==> src/rtl/ifetch_unit.sv <==
// Instruction fetch front end: fetches the word at the PC and queues {pc, instr} pairs for decode.
// Latency: grant in cycle N, response no earlier than N+1, id_valid at N+2 (one instruction per 2 cycles peak).
// Backpressure: a full queue withholds ibus_req and holds the PC; only a registered pop frees a slot.
module ifetch_unit #(
    parameter int DEPTH = 2
) (
    input  logic        clk,
    input  logic        rst,
    input  logic [31:0] pc_addr,
    output logic        pc_stall,
    input  logic        flush,
    output logic        ibus_req,
    output logic [31:0] ibus_addr,
    input  logic        ibus_gnt,
    input  logic        ibus_rvalid,
    input  logic [31:0] ibus_rdata,
    output logic        id_valid,
    input  logic        id_ready,
    output logic [31:0] id_instr,
    output logic [31:0] id_pc
);
    localparam int PW = (DEPTH > 1) ? $clog2(DEPTH) : 1;
    localparam int CW = $clog2(DEPTH + 1);
    localparam logic [CW-1:0] DEPTH_C = CW'(DEPTH);

    // REQ: free to issue; WAIT_RSP: response owed and wanted; DISCARD: response owed but stale
    typedef enum logic [1:0] {
        S_REQ      = 2'd0,
        S_WAIT_RSP = 2'd1,
        S_DISCARD  = 2'd2
    } state_t;

    state_t        state_q;
    logic [31:0]   pend_pc_q;
    logic [CW-1:0] count_q, count_d;
    logic [PW-1:0] wr_ptr_q, wr_ptr_d;
    logic [PW-1:0] rd_ptr_q, rd_ptr_d;
    logic [31:0]   pc_mem_q  [DEPTH];
    logic [31:0]   ins_mem_q [DEPTH];

    logic empty;
    logic space;
    logic grant;
    logic push;
    logic pop;
    logic unused_pc_lsbs;

    // The bus only sees word addresses; the low PC bits are intentionally dropped.
    assign ibus_addr      = {pc_addr[31:2], 2'b00};
    assign unused_pc_lsbs = ^pc_addr[1:0];

    assign empty = (count_q == '0);
    // Credit comes from the registered count only, so a same-cycle pop never opens a slot.
    assign space = (count_q < DEPTH_C);

    // Flush masks the request so a PC load and a PC advance can never coincide.
    assign ibus_req = rst & (state_q == S_REQ) & space & ~flush;
    assign grant    = ibus_req & ibus_gnt;
    assign pc_stall = ~(rst & (flush | grant));

    assign push     = (state_q == S_WAIT_RSP) & ibus_rvalid & ~flush;
    assign id_valid = rst & ~empty & ~flush;
    assign pop      = id_valid & id_ready;

    assign id_instr = empty ? 32'h0 : ins_mem_q[rd_ptr_q];
    assign id_pc    = empty ? 32'h0 : pc_mem_q[rd_ptr_q];

    // Fetch sequencing: one outstanding request, stale responses are swallowed after a flush.
    always_ff @(posedge clk or negedge rst) begin
        if (!rst) begin
            state_q   <= S_REQ;
            pend_pc_q <= '0;
        end else begin
            case (state_q)
                S_REQ: begin
                    if (grant) begin
                        pend_pc_q <= ibus_addr;
                        state_q   <= S_WAIT_RSP;
                    end
                end
                S_WAIT_RSP: begin
                    if (ibus_rvalid) begin
                        state_q <= S_REQ;
                    end else if (flush) begin
                        state_q <= S_DISCARD;
                    end
                end
                S_DISCARD: begin
                    if (ibus_rvalid) begin
                        state_q <= S_REQ;
                    end
                end
                default: state_q <= S_REQ;
            endcase
        end
    end

    // Queue bookkeeping: flush empties it outright and overrides any push or pop on that edge.
    always_comb begin
        count_d  = count_q;
        wr_ptr_d = wr_ptr_q;
        rd_ptr_d = rd_ptr_q;
        if (flush) begin
            count_d  = '0;
            wr_ptr_d = '0;
            rd_ptr_d = '0;
        end else begin
            if (push) begin
                wr_ptr_d = wr_ptr_q + PW'(1);
            end
            if (pop) begin
                rd_ptr_d = rd_ptr_q + PW'(1);
            end
            if (push && !pop) begin
                count_d = count_q + CW'(1);
            end else if (pop && !push) begin
                count_d = count_q - CW'(1);
            end
        end
    end

    // Occupancy and pointer registers.
    always_ff @(posedge clk or negedge rst) begin
        if (!rst) begin
            count_q  <= '0;
            wr_ptr_q <= '0;
            rd_ptr_q <= '0;
        end else begin
            count_q  <= count_d;
            wr_ptr_q <= wr_ptr_d;
            rd_ptr_q <= rd_ptr_d;
        end
    end

    // Queue storage; contents are only visible through a valid head, so no reset is needed.
    always_ff @(posedge clk) begin
        if (push) begin
            pc_mem_q[wr_ptr_q]  <= pend_pc_q;
            ins_mem_q[wr_ptr_q] <= ibus_rdata;
        end
    end

endmodule

==> config.mk <==
export PLATFORM = asap7
export DESIGN_NAME = ifetch_unit
export DESIGN_NICKNAME = d
export VERILOG_FILES = /design/src/rtl/ifetch_unit.sv
export SDC_FILE = /design/constraint.sdc
export NUM_CORES = 1
export LEC_CHECK = 0
export ABC_AREA = 1
export BUFFER_PORTS_ARGS = -buffer_cell BUFx2_ASAP7_75t_R
export CAP_MARGIN = 30
export CORE_AREA = 1 1 12 17.6
export CORNER = WC
export DETAILED_ROUTE_END_ITERATION = 8
export DIE_AREA = 0 0 13 18.6
export PLACE_DENSITY = 0.88
export SYNTH_ARGS = -nofsm -noshare
export SYNTH_HDL_FRONTEND = slang
export SYNTH_SLANG_ARGS = --single-unit
==> constraint.sdc <==
# times in ps, capacitances in fF
create_clock -name clk -period 1070 [get_ports clk]
set_input_delay 53.5 -clock clk [delete_from_list [all_inputs] [get_ports clk]]
set_output_delay 53.5 -clock clk [all_outputs]
set_load 1 [all_outputs]
; Word level (Yosys, flattened, before mapping)
; Memory sizes are Yosys's and may differ from the RTL's.
; Cells that the tools add are included.
[totals]
inputBits = 70
elab_cells = 58
ram_bits = 124
ff_bits = 36
mem_count = 2
[mem_list]
columns = memory, depth, word_bits, read_ports, rd_clocked_by_memory_dff, wr, line_no
row1 = ins_mem_q, 2, 32, 1, 0, 1, 39  ; logic [31:0] ins_mem_q [DEPTH];
row2 = pc_mem_q, 2, 30, 1, 0, 1, 38  ; logic [31:0] pc_mem_q [DEPTH];
[classes]
add_sub_neg = 4
muxes = 16
n_reduce_logical = 11
bitwise = 14
n_lt_le_gt_ge = 1
n_eq_ne = 5
[ops]
columns = cell, n
row1 = 32-bit two-way mux, 2
row2 = 2-bit two-way mux, 7
row3 = 1-bit AND, 10
row4 = 1-bit two-way mux, 6
row5 = 2-bit one-hot mux with 3 select lines, 1
row6 = 2-bit zero test, 2
row7 = 2-bit != test (second input constant), 2
row8 = 2-bit nonzero test, 2
row9 = 3-bit != test (second input constant), 1
row10 = 1-bit inverter, 3
row11 = 3-bit AND reduction, 1
row12 = 3-bit nonzero test, 1
row13 = 1-bit adder (second input constant), 2
row14 = 2-bit by 1-bit adder with 2-bit output (second input constant), 1
row15 = 2-bit by 1-bit == test with 1-bit output (second input constant), 1
row16 = 2-bit == test (second input constant), 1
row17 = 1-bit logical AND, 2
row18 = 1-bit zero test, 2
row19 = 2-bit < comparator (second input constant), 1
row20 = 2-bit AND reduction, 1
row21 = 2-bit by 1-bit subtractor with 2-bit output (second input constant), 1
row22 = 1-bit bitwise OR, 1

; Longest topological paths before layout
; Gate-level depths: netlist of run 1.
[logic_depth]
depth_word = 9
depth_mapped = 8
ltp_nobuf = 7

; Worst setup path after synthesis of run 1
; No wires, ideal clock.
[synth_path]
kind = reg-to-output
startpoint = register state_q[1]
endpoint = output pc_stall
stages_incl_launch_ff = 7
arrival_time_ps = 316.8
setup_slack_ps = 699.7
required_time_ps = 1016.5
path_cell_list = DFFASRHQNx1 -> AND2x2 -> AND3x1 -> BUFx5 -> NAND2x2 -> BUFx6f -> AO21x1
[synth_via]
elab_chain_cells = 8
[synth_rtl]
columns = element, line_no
row1 = "start, declared", 33  ; state_t state_q;
row2 = "start signal, assigned", 71  ; state_q <= S_REQ;
row3 = "start signal, assigned", 78  ; state_q <= S_WAIT_RSP;
row4 = "start signal, assigned", 83  ; state_q <= S_REQ;
row5 = 2-bit zero test, 57  ; assign ibus_req = rst & (state_q == S_REQ) & space & ~flush;
row6 = 1-bit AND (3 in series), 57
row7 = named net ibus_req, 12  ; output logic ibus_req,
row8 = 1-bit AND, 58  ; assign grant = ibus_req & ibus_gnt;
row9 = 1-bit bitwise OR, 59  ; assign pc_stall = ~(rst & (flush | grant));
row10 = 1-bit AND, 59
row11 = 1-bit inverter, 59
row12 = "end, declared", 10  ; output logic pc_stall,
; The timed path passes the listed nets, and every way through them passes these cells.

; Worst setup path in the final report of run 1
[layout_path]
startpoint = register count_q[1]
endpoint = output id_pc[20]
[layout_via]
elab_chain_cells = 2
[layout_rtl]
columns = element, line_no
row1 = "start, declared", 35  ; logic [CW-1:0] count_q, count_d;
row2 = "start signal, assigned", 129  ; count_q <= count_d;
row3 = 2-bit zero test, 52  ; assign empty = (count_q == '0);
row4 = 32-bit two-way mux, 66  ; assign id_pc = empty ? 32'h0 : pc_mem_q[rd_ptr_q];
row5 = "end, declared", 20  ; output logic [31:0] id_pc
; Every way passes these cells.

==> summary.md, run 1 <==
| Metric | Value |
|---|---|
| Outcome | `finished, final reports clean` |
| Avg Vias per Cell | `6.31` |
| Yosys cell types | `28` |
| TritonRoute pass-1 iters | `4` |
| Worst slack at placement | `467 ps` |
| Clk_skew | `8.67 ps` |
| Fill count | `798` |
| R2r startpoint | `state_q[0]$_DFFE_PN0P_` |
| Core ar. | `181 µm²` |
| #FFs+latches synth | `160` |
| Max-Cap Viols | `0` |
| DR vias | `7345` |
| Antenna viol nets, final | `0` |
| Multi-input logic area | `43.9 µm²` |
| DRC Markers | `0` |
| Final setup margin | `391 ps` |
| Largest net degree at the start of global routing | `69` |
| Mapped cell area | `103 µm²` |
| Post-synth top area cell | `DFFHQNx1` |
| Critical Path Sink Type | `output port` |
| Total number of H-tree levels | `4` |
| Hold wc startpoint | `id_ready` |
| Final wirelength | `2.04 mm` |
| Vias in the first global route | `7349` |
| Clock period minus worst slack | `679 ps` |
| Clk buf depth | `2` |
| Syn Area/Cell | `0.136 µm²` |
| Top post-synthesis cells by area | `DFFHQNx1 (35%), AO21x1 (16%), DFFASRHQNx1 (13%)` |
| Pwr Density | `3790 mW/mm²` |
| Die Wd | `13 µm` |
| WS Path Type | `flop to output port` |
| Total GRT Usage | `0.104` |
| Crit path from | `count_q[1]$_DFFE_PN0P_` |
| Final net count | `1099` |
| ANT cells | `0` |
| Total grt overflow | `0` |
| CTS clock-pin slew for the worst setup and hold paths | `23 ps` |
| Slew Limit Fails | `0` |
| Setup-failing EPs final | `0` |
| Synth top area share | `0.350` |
| Worst Path Required | `1017 ps` |
| I/O pins | `169` |
| Clock root buffer | `BUFx4` |
| Port bufs | `162` |
| Critical path cell sequence | `NAND2x1 -> INVx2 -> BUFx2 -> AO21x1 -> AOI21x1 -> BUFx2` |
| Std cell rows | `61` |
| Slew headroom | `0.194` |
| Die area | `242 µm²` |
| DR iter-0 viols | `136` |
| GPL Wtd Cong | `0.521` |
| Cell family with most CP delay | `buffers and inverters` |
| RSZ-0062 raised after global routing | `false` |
| Buf+Inv Stages, Crit Path | `3` |
| Hold Vio Cnt, Final | `0` |
| Initial Utilization | `0.572` |
| Worst-path maximum fanout | `36` |
| Setup TNS | `0 ps` |
| Post-detail-place hpwl | `1.22 mm` |
| Ys flop type | `DFFHQNx1` |
| Hold WC Path Type | `primary input to flop` |
| CTS Buf Count | `17` |
| Leak Pwr | `1430 nW` |
| Yosys warns | `1` |
| Ratio of final minimum period to clock period | `0.634` |
| CP Launch Type | `flop` |
| Mapped Cells | `761` |
| Worst IR drop on VDD | `0.00250 V` |
| Fmax | `1.47 GHz` |
| CTS tree | `built` |
| First-pass GRT wire length | `3.30 mm` |
| Clock latency on the worst-skew pair | `124 ps` |
| Area growth syn-to-layout | `24.7%` |
| Die Span Y | `18.6 µm` |
| Worst-margin pin slew | `258 ps` |
| WL/cell | `1.75 µm` |
| Async SR Flop Fraction | `0.225` |
| Register Area | `49.8 µm²` |
| Sequential cell area fraction in the yosys report | `0.482` |
| CP max stage delay | `145 ps` |
| Clk sinks | `160` |
| Layout cell share with drive strength beyond 1 | `0.363` |
| Crit path arrival time | `625 ps` |
| CP most frequent cell | `BUFx2` |
| Crit path max-delay cell type | `BUFx2` |
cells in the final DEF (no fill, tap or decap):
| cell type | instances |
|---|---|
| NAND2x1 | 34 |
| INVx3 | 3 |
| AOI21x1 | 64 |
| DFFASRHQNx1 | 36 |
| TIELOx1 | 4 |
| NOR2x2 | 1 |
| DFFHQNx1 | 124 |
| INVx1 | 42 |
| BUFx2 | 296 |
| INVx2 | 2 |
| AO21x2 | 6 |
| AND2x2 | 2 |
| NAND2x2 | 1 |
| NOR3x1 | 1 |
| BUFx10 | 19 |
| INVx6 | 2 |
| OA21x2 | 31 |
| NOR2x1 | 129 |
| XOR2x2 | 1 |
| AND2x4 | 2 |
| TIEHIx1 | 36 |
| AND4x1 | 1 |
| AND3x1 | 3 |
| BUFx4f | 3 |
| OAI21x1 | 3 |
| BUFx24 | 2 |
| NAND3x1 | 3 |
| BUFx4 | 1 |
| BUFx5 | 2 |
| BUFx6f | 1 |
| INVx5 | 3 |
| AO21x1 | 184 |
state kept, by name, indices dropped and copies added, names as in the netlist:
signal and flops:
ins_mem_q 64, pc_mem_q 60, pend_pc_q 30, count_q 2
state_q 2, rd_ptr_q 1, wr_ptr_q 1
worst register-to-register path, delay by kind of cell, from the launching register on:
kind                   cells  stage delay, ps
DFF                        1             102
AOI/OAI and AO/OA          1              41
and+or+nand+nor            3             284
buffers and inverters      2             202
routing by layer:
layer,track usage,wire (µm),vias up
M2,0.208,673,3827
M7,0,0,-
M4,0.0367,188,109
M5,0.0360,91,0
M3,0.226,1080,457
M1,-,-,2952
M6,0,0,0
path summary, 6_finish.rpt:
| kind | cells after the start | slack, ps | endpoint |
|---|---|---|---|
| hold / removal | 6 | 5 | count_q[1]$_DFFE_PN0P_ |
| setup reg to reg | 6 | 431 | pc_mem_q[0][20]$_DFFE_PP_ |
| hold reg to reg | 2 | 103 | pend_pc_q[31]$_DFFE_PN0P_ |
| max in group asynchronous | 4 | 985 | pend_pc_q[31]$_DFFE_PN0P_ |
| min in group asynchronous | 4 | 11 | count_q[1]$_DFFE_PN0P_ |
| setup / recovery | 6 | 391 | id_pc[20] |
cell families after synthesis:
kind of cell | count (synthesis) | synth area share
buffers and inverters | 133 | 0.0926
and+or+nand+nor | 177 | 0.155
other | 2 | 0.000847
DFF | 160 | 0.482
AOI/OAI and AO/OA | 288 | 0.268
xor gates and xnor gates | 1 | 0.00155
final cells by class:
cell class                      instances  area share
Tap cell                              122      0.0276
Sequential cell                       160       0.387
Clock inverter                          7     0.00532
Tie cell                               40      0.0136
Timing Repair Buffer                  299       0.170
Clock buffer                           25      0.0404
Multi-Input combinational cell        466       0.340
Inverter                               45      0.0157
power by group:
| part | total, mW | switching [mW] | internal, mW |
|---|---|---|---|
| combinational | 0.125 | 0.0514 | 0.0730 |
| clock | 0.137 | 0.0541 | 0.0823 |
| sequential | 0.227 | 0.0283 | 0.198 |
| total | 0.489 | 0.134 | 0.353 |
cell usage after synthesis (6+ instances only):
cell type      n
BUFx2         54
DFFHQNx1     124
AOI21x1       64
AO21x1       184
DFFASRHQNx1   36
BUFx3         21
NOR2x1       129
AO21x2         6
NAND2x1       34
BUFx4f         6
INVx1         44
OA21x2        31
through the flow:
stage	area, µm²	power [mW]	hold slack [ps]	std cells	util
floorplan	105	0.322	25.3	799	-
global placement	113	0.347	71.6	1001	0.628
detailed placement	113	0.349	71.5	1001	0.628
CTS	129	0.489	2.47	1164	0.714
global route	129	0.503	4.19	1164	0.714
finish	129	0.489	5.12	1164	0.714
what timing repair did:
action | in CTS | in global routing
hold endpoints to repair | 111 | 0
setup buffers | 0 | 0
hold buffers | 131 | 0
gates resized for setup | 0 | 0
Power figures use the tool's default switching activity.
==> run 2, diff against run 1 <==
Settings changed: ABC_AREA 1 to 0, CORE_AREA 1 1 12 17.6 to 1 1 12.6 18.5, DIE_AREA 0 0 13 18.6 to 0 0 13.6 19.5, PLACE_DENSITY 0.88 to 0.85.
Clock period 1070 ps to 670 ps, I/O delays scaled along.
==> summary.md, run 2 <==
| Metric | Value |
|---|---|
| RSZ-0062 raised after global routing | `false` |
| I/O pins | `169` |
| Crit path arrival time | `538 ps` |
| Die Wd | `13.6 µm` |
| Fmax | `1.75 GHz` |
| CP max stage delay | `116 ps` |
| Die Span Y | `19.5 µm` |
| Std cell rows | `64` |
| Avg Vias per Cell | `6.15` |
| Pwr Density | `5110 mW/mm²` |
| Syn Area/Cell | `0.130 µm²` |
| Most frequent cell after synthesis | `BUFx2` |
| R2r setup slk | `159 ps` |
| Area growth syn-to-layout | `23.3%` |
| Post-detail-place hpwl | `1.30 mm` |
| Sw power | `0.182 mW` |
| Async SR Flop Fraction | `0.225` |
| Buf+Inv Stages, Crit Path | `2` |
| Max reg flops | `64` |
| R2R depth | `6` |
| R2r startpoint | `state_q[1]$_DFFE_PN0P_` |
| Die area | `265 µm²` |
| Worst-margin pin slew | `221 ps` |
| Critical path cell sequence | `NAND2x1 -> BUFx5 -> OA211x2 -> BUFx2` |
| Final wirelength | `2.16 mm` |
| Clock root buffer | `BUFx4` |
| Clk_skew | `9.49 ps` |
| Switching share of power | `0.263` |
| Top post-synthesis cells by area | `DFFHQNx1 (33%), DFFASRHQNx1 (12%), BUFx2 (8.8%)` |
| M4 Use GR | `0.0348` |
| DR vias | `7783` |
| Sequential cell area fraction in the yosys report | `0.453` |
| Critical Path Sink Type | `output port` |
| Port bufs | `162` |
| Worst IR drop on VDD | `0.00230 V` |
| GPL Wtd Cong | `0.531` |
| CTS clock-pin slew for the worst setup and hold paths | `24 ps` |
| Synth top area share | `0.329` |
| Clock latency on the worst-skew pair | `126 ps` |
| Synth top cells by count | `BUFx2 (133), DFFHQNx1 (124), NAND2x1 (94)` |
| Mapped cell area | `110 µm²` |
| Flop pwr share | `0.493` |
| WS Path Type | `flop to output port` |
| First-pass GRT wire length | `3.49 mm` |
| Layout cell share with drive strength beyond 1 | `0.513` |
| Max-Cap Viols | `0` |
| Leak Pwr | `1710 nW` |
| Clk sinks | `160` |
| Comb pwr share | `0.218` |
| Setup TNS | `0 ps` |
| CTS Buf Count | `17` |
| Antenna viol nets, final | `0` |
| Pwr Total | `0.694 mW` |
| CP Launch Type | `flop` |
| Yosys warns | `1` |
| Clock power share | `0.288` |
| DRC Markers | `0` |
| Ys flop type | `DFFHQNx1` |
| Post-synth top area cell | `DFFHQNx1` |
| Hold wc startpoint | `id_ready` |
| Cell family with most CP delay | `buffers and inverters` |
| Outcome | `finished, final reports clean` |
| Slew headroom | `0.310` |
| Worst Path Required | `637 ps` |
| Register Area | `49.8 µm²` |
| Yosys cell types | `28` |
| Int Pwr | `0.510 mW` |
| ANT cells | `0` |
| #FFs+latches synth | `160` |
| Worst min-delay path endpoint | `rd_ptr_q$_DFFE_PN0P_` |
| Hold Vio Cnt, Final | `0` |
| Post-CTS sizing | `0` |
| Final net count | `1195` |
| Post-CTS Setup Repair Bufs | `0` |
| Slew Limit Fails | `0` |
| Largest net degree at the start of global routing | `83` |
| GR peak layer | `M3` |
| Hold depth | `4` |
| Reg2reg end | `pend_pc_q[18]$_DFFE_PN0P_` |
| CTS tree | `built` |
| Ratio of final minimum period to clock period | `0.853` |
| Fill count | `966` |
| Total GRT Usage | `0.102` |
| WL/cell | `1.71 µm` |
| Multi-input logic area | `44.6 µm²` |
| Biggest regs | `ins_mem_q: 64 flops, pc_mem_q: 60 flops, pend_pc_q: 30 flops` |
| Vias in the first global route | `7730` |
| Biggest register | `ins_mem_q` |
| Hold WC Path Type | `primary input to flop` |
| TritonRoute pass-1 iters | `4` |
| M3 Usage GRT | `0.225` |
| Total number of H-tree levels | `4` |
| Worst-path maximum fanout | `32` |
| DR iter-0 viols | `156` |
| Total grt overflow | `0` |
| Clock period minus worst slack | `572 ps` |
| Most frequent cells in the layout | `BUFx2 (365), DFFHQNx1 (124), NAND2x1 (94)` |
| Most common cell after layout, fill and taps aside | `BUFx2` |
| Core ar. | `200 µm²` |
| Clk buf depth | `2` |
| Setup-failing EPs final | `0` |
| M2 usage | `0.191` |
| Mapped Cells | `847` |
| Initial Utilization | `0.551` |
| Crit path max-delay cell type | `NAND2x1` |
## run 2: worst max path at each step
stage	from	end	slack (ps)	cells past startpoint
after floorplan	state_q[0]$_DFFE_PN0P_	count_q[1]$_DFFE_PN0P_	310	5
after detailed placement	state_q[1]$_DFFE_PN0P_	pend_pc_q[12]$_DFFE_PN0P_	204	5
final	count_q[1]$_DFFE_PN0P_	id_pc[5]	98	4
after global routing	count_q[1]$_DFFE_PN0P_	id_pc[5]	70	4
after CTS	count_q[1]$_DFFE_PN0P_	id_pc[5]	94	4
after global placement	state_q[1]$_DFFE_PN0P_	pend_pc_q[14]$_DFFE_PN0P_	212	4
## run 2: cell families (layout without fill, tap and decap cells)
| kind of cell | after synthesis | after routing | share of synthesized area |
|---|---|---|---|
| compound gates | 224 | 224 | 0.210 |
| xor+xnor | 2 | 2 | 0.00292 |
| buf+inv | 221 | 474 | 0.141 |
| flops | 160 | 160 | 0.453 |
| other cells | 2 | 40 | 0.000795 |
| simple gates | 238 | 238 | 0.193 |
## run 2: worst reg2reg max path: stages (launching register included)
cell	delay (ps)
DFFASRHQNx1	117
AND2x2	48
AND5x2	112
BUFx3	109
NOR2x1	49
AO21x1	38
BUFx2	29
## run 2: layout make-up
cell class / instances / share of cell area
Sequential cell: 160 / 0.367
Multi-Input combinational cell: 464 / 0.329
Timing Repair Buffer: 373 / 0.202
Clock buffer: 21 / 0.0323
Tap cell: 128 / 0.0275
Inverter: 69 / 0.0224
Tie cell: 40 / 0.0129
Clock inverter: 11 / 0.00666
## run 2: timing repair
item,CTS,global route
hold buffers,197,0
endpoints found under the hold margin,119,0
endpoints found under the setup margin,0,0
## run 2: power by group through the flow
stage | sequential, mW | clock (mW) | combinational [mW]
after floorplan | 0.344 | 0 | 0.100
after global placement | 0.348 | 0 | 0.111
after detailed placement | 0.349 | 0 | 0.113
after CTS | 0.342 | 0.202 | 0.149
after global routing | 0.345 | 0.207 | 0.160
final | 0.342 | 0.200 | 0.152
## run 2: metrics by stage
step                      utilization  instance area (µm²)  setup WS, ps  hold WS, ps  cells
after floorplan                     -                  112           310         5.25    885
after global routing            0.679                  136          69.7         1.03   1266
after detailed placement        0.581                  116           204         67.6   1037
final                           0.679                  136          98.2         8.63   1266
after CTS                       0.679                  136          93.7         3.50   1266
after global placement          0.581                  116           212         67.4   1037
## run 2: per-layer routing
metal / share of wire / wire, µm
M2: 0.33 / 707
M3: 0.53 / 1150
M4: 0.083 / 179
M5: 0.058 / 125
M6: 0 / 0
M7: 0 / 0
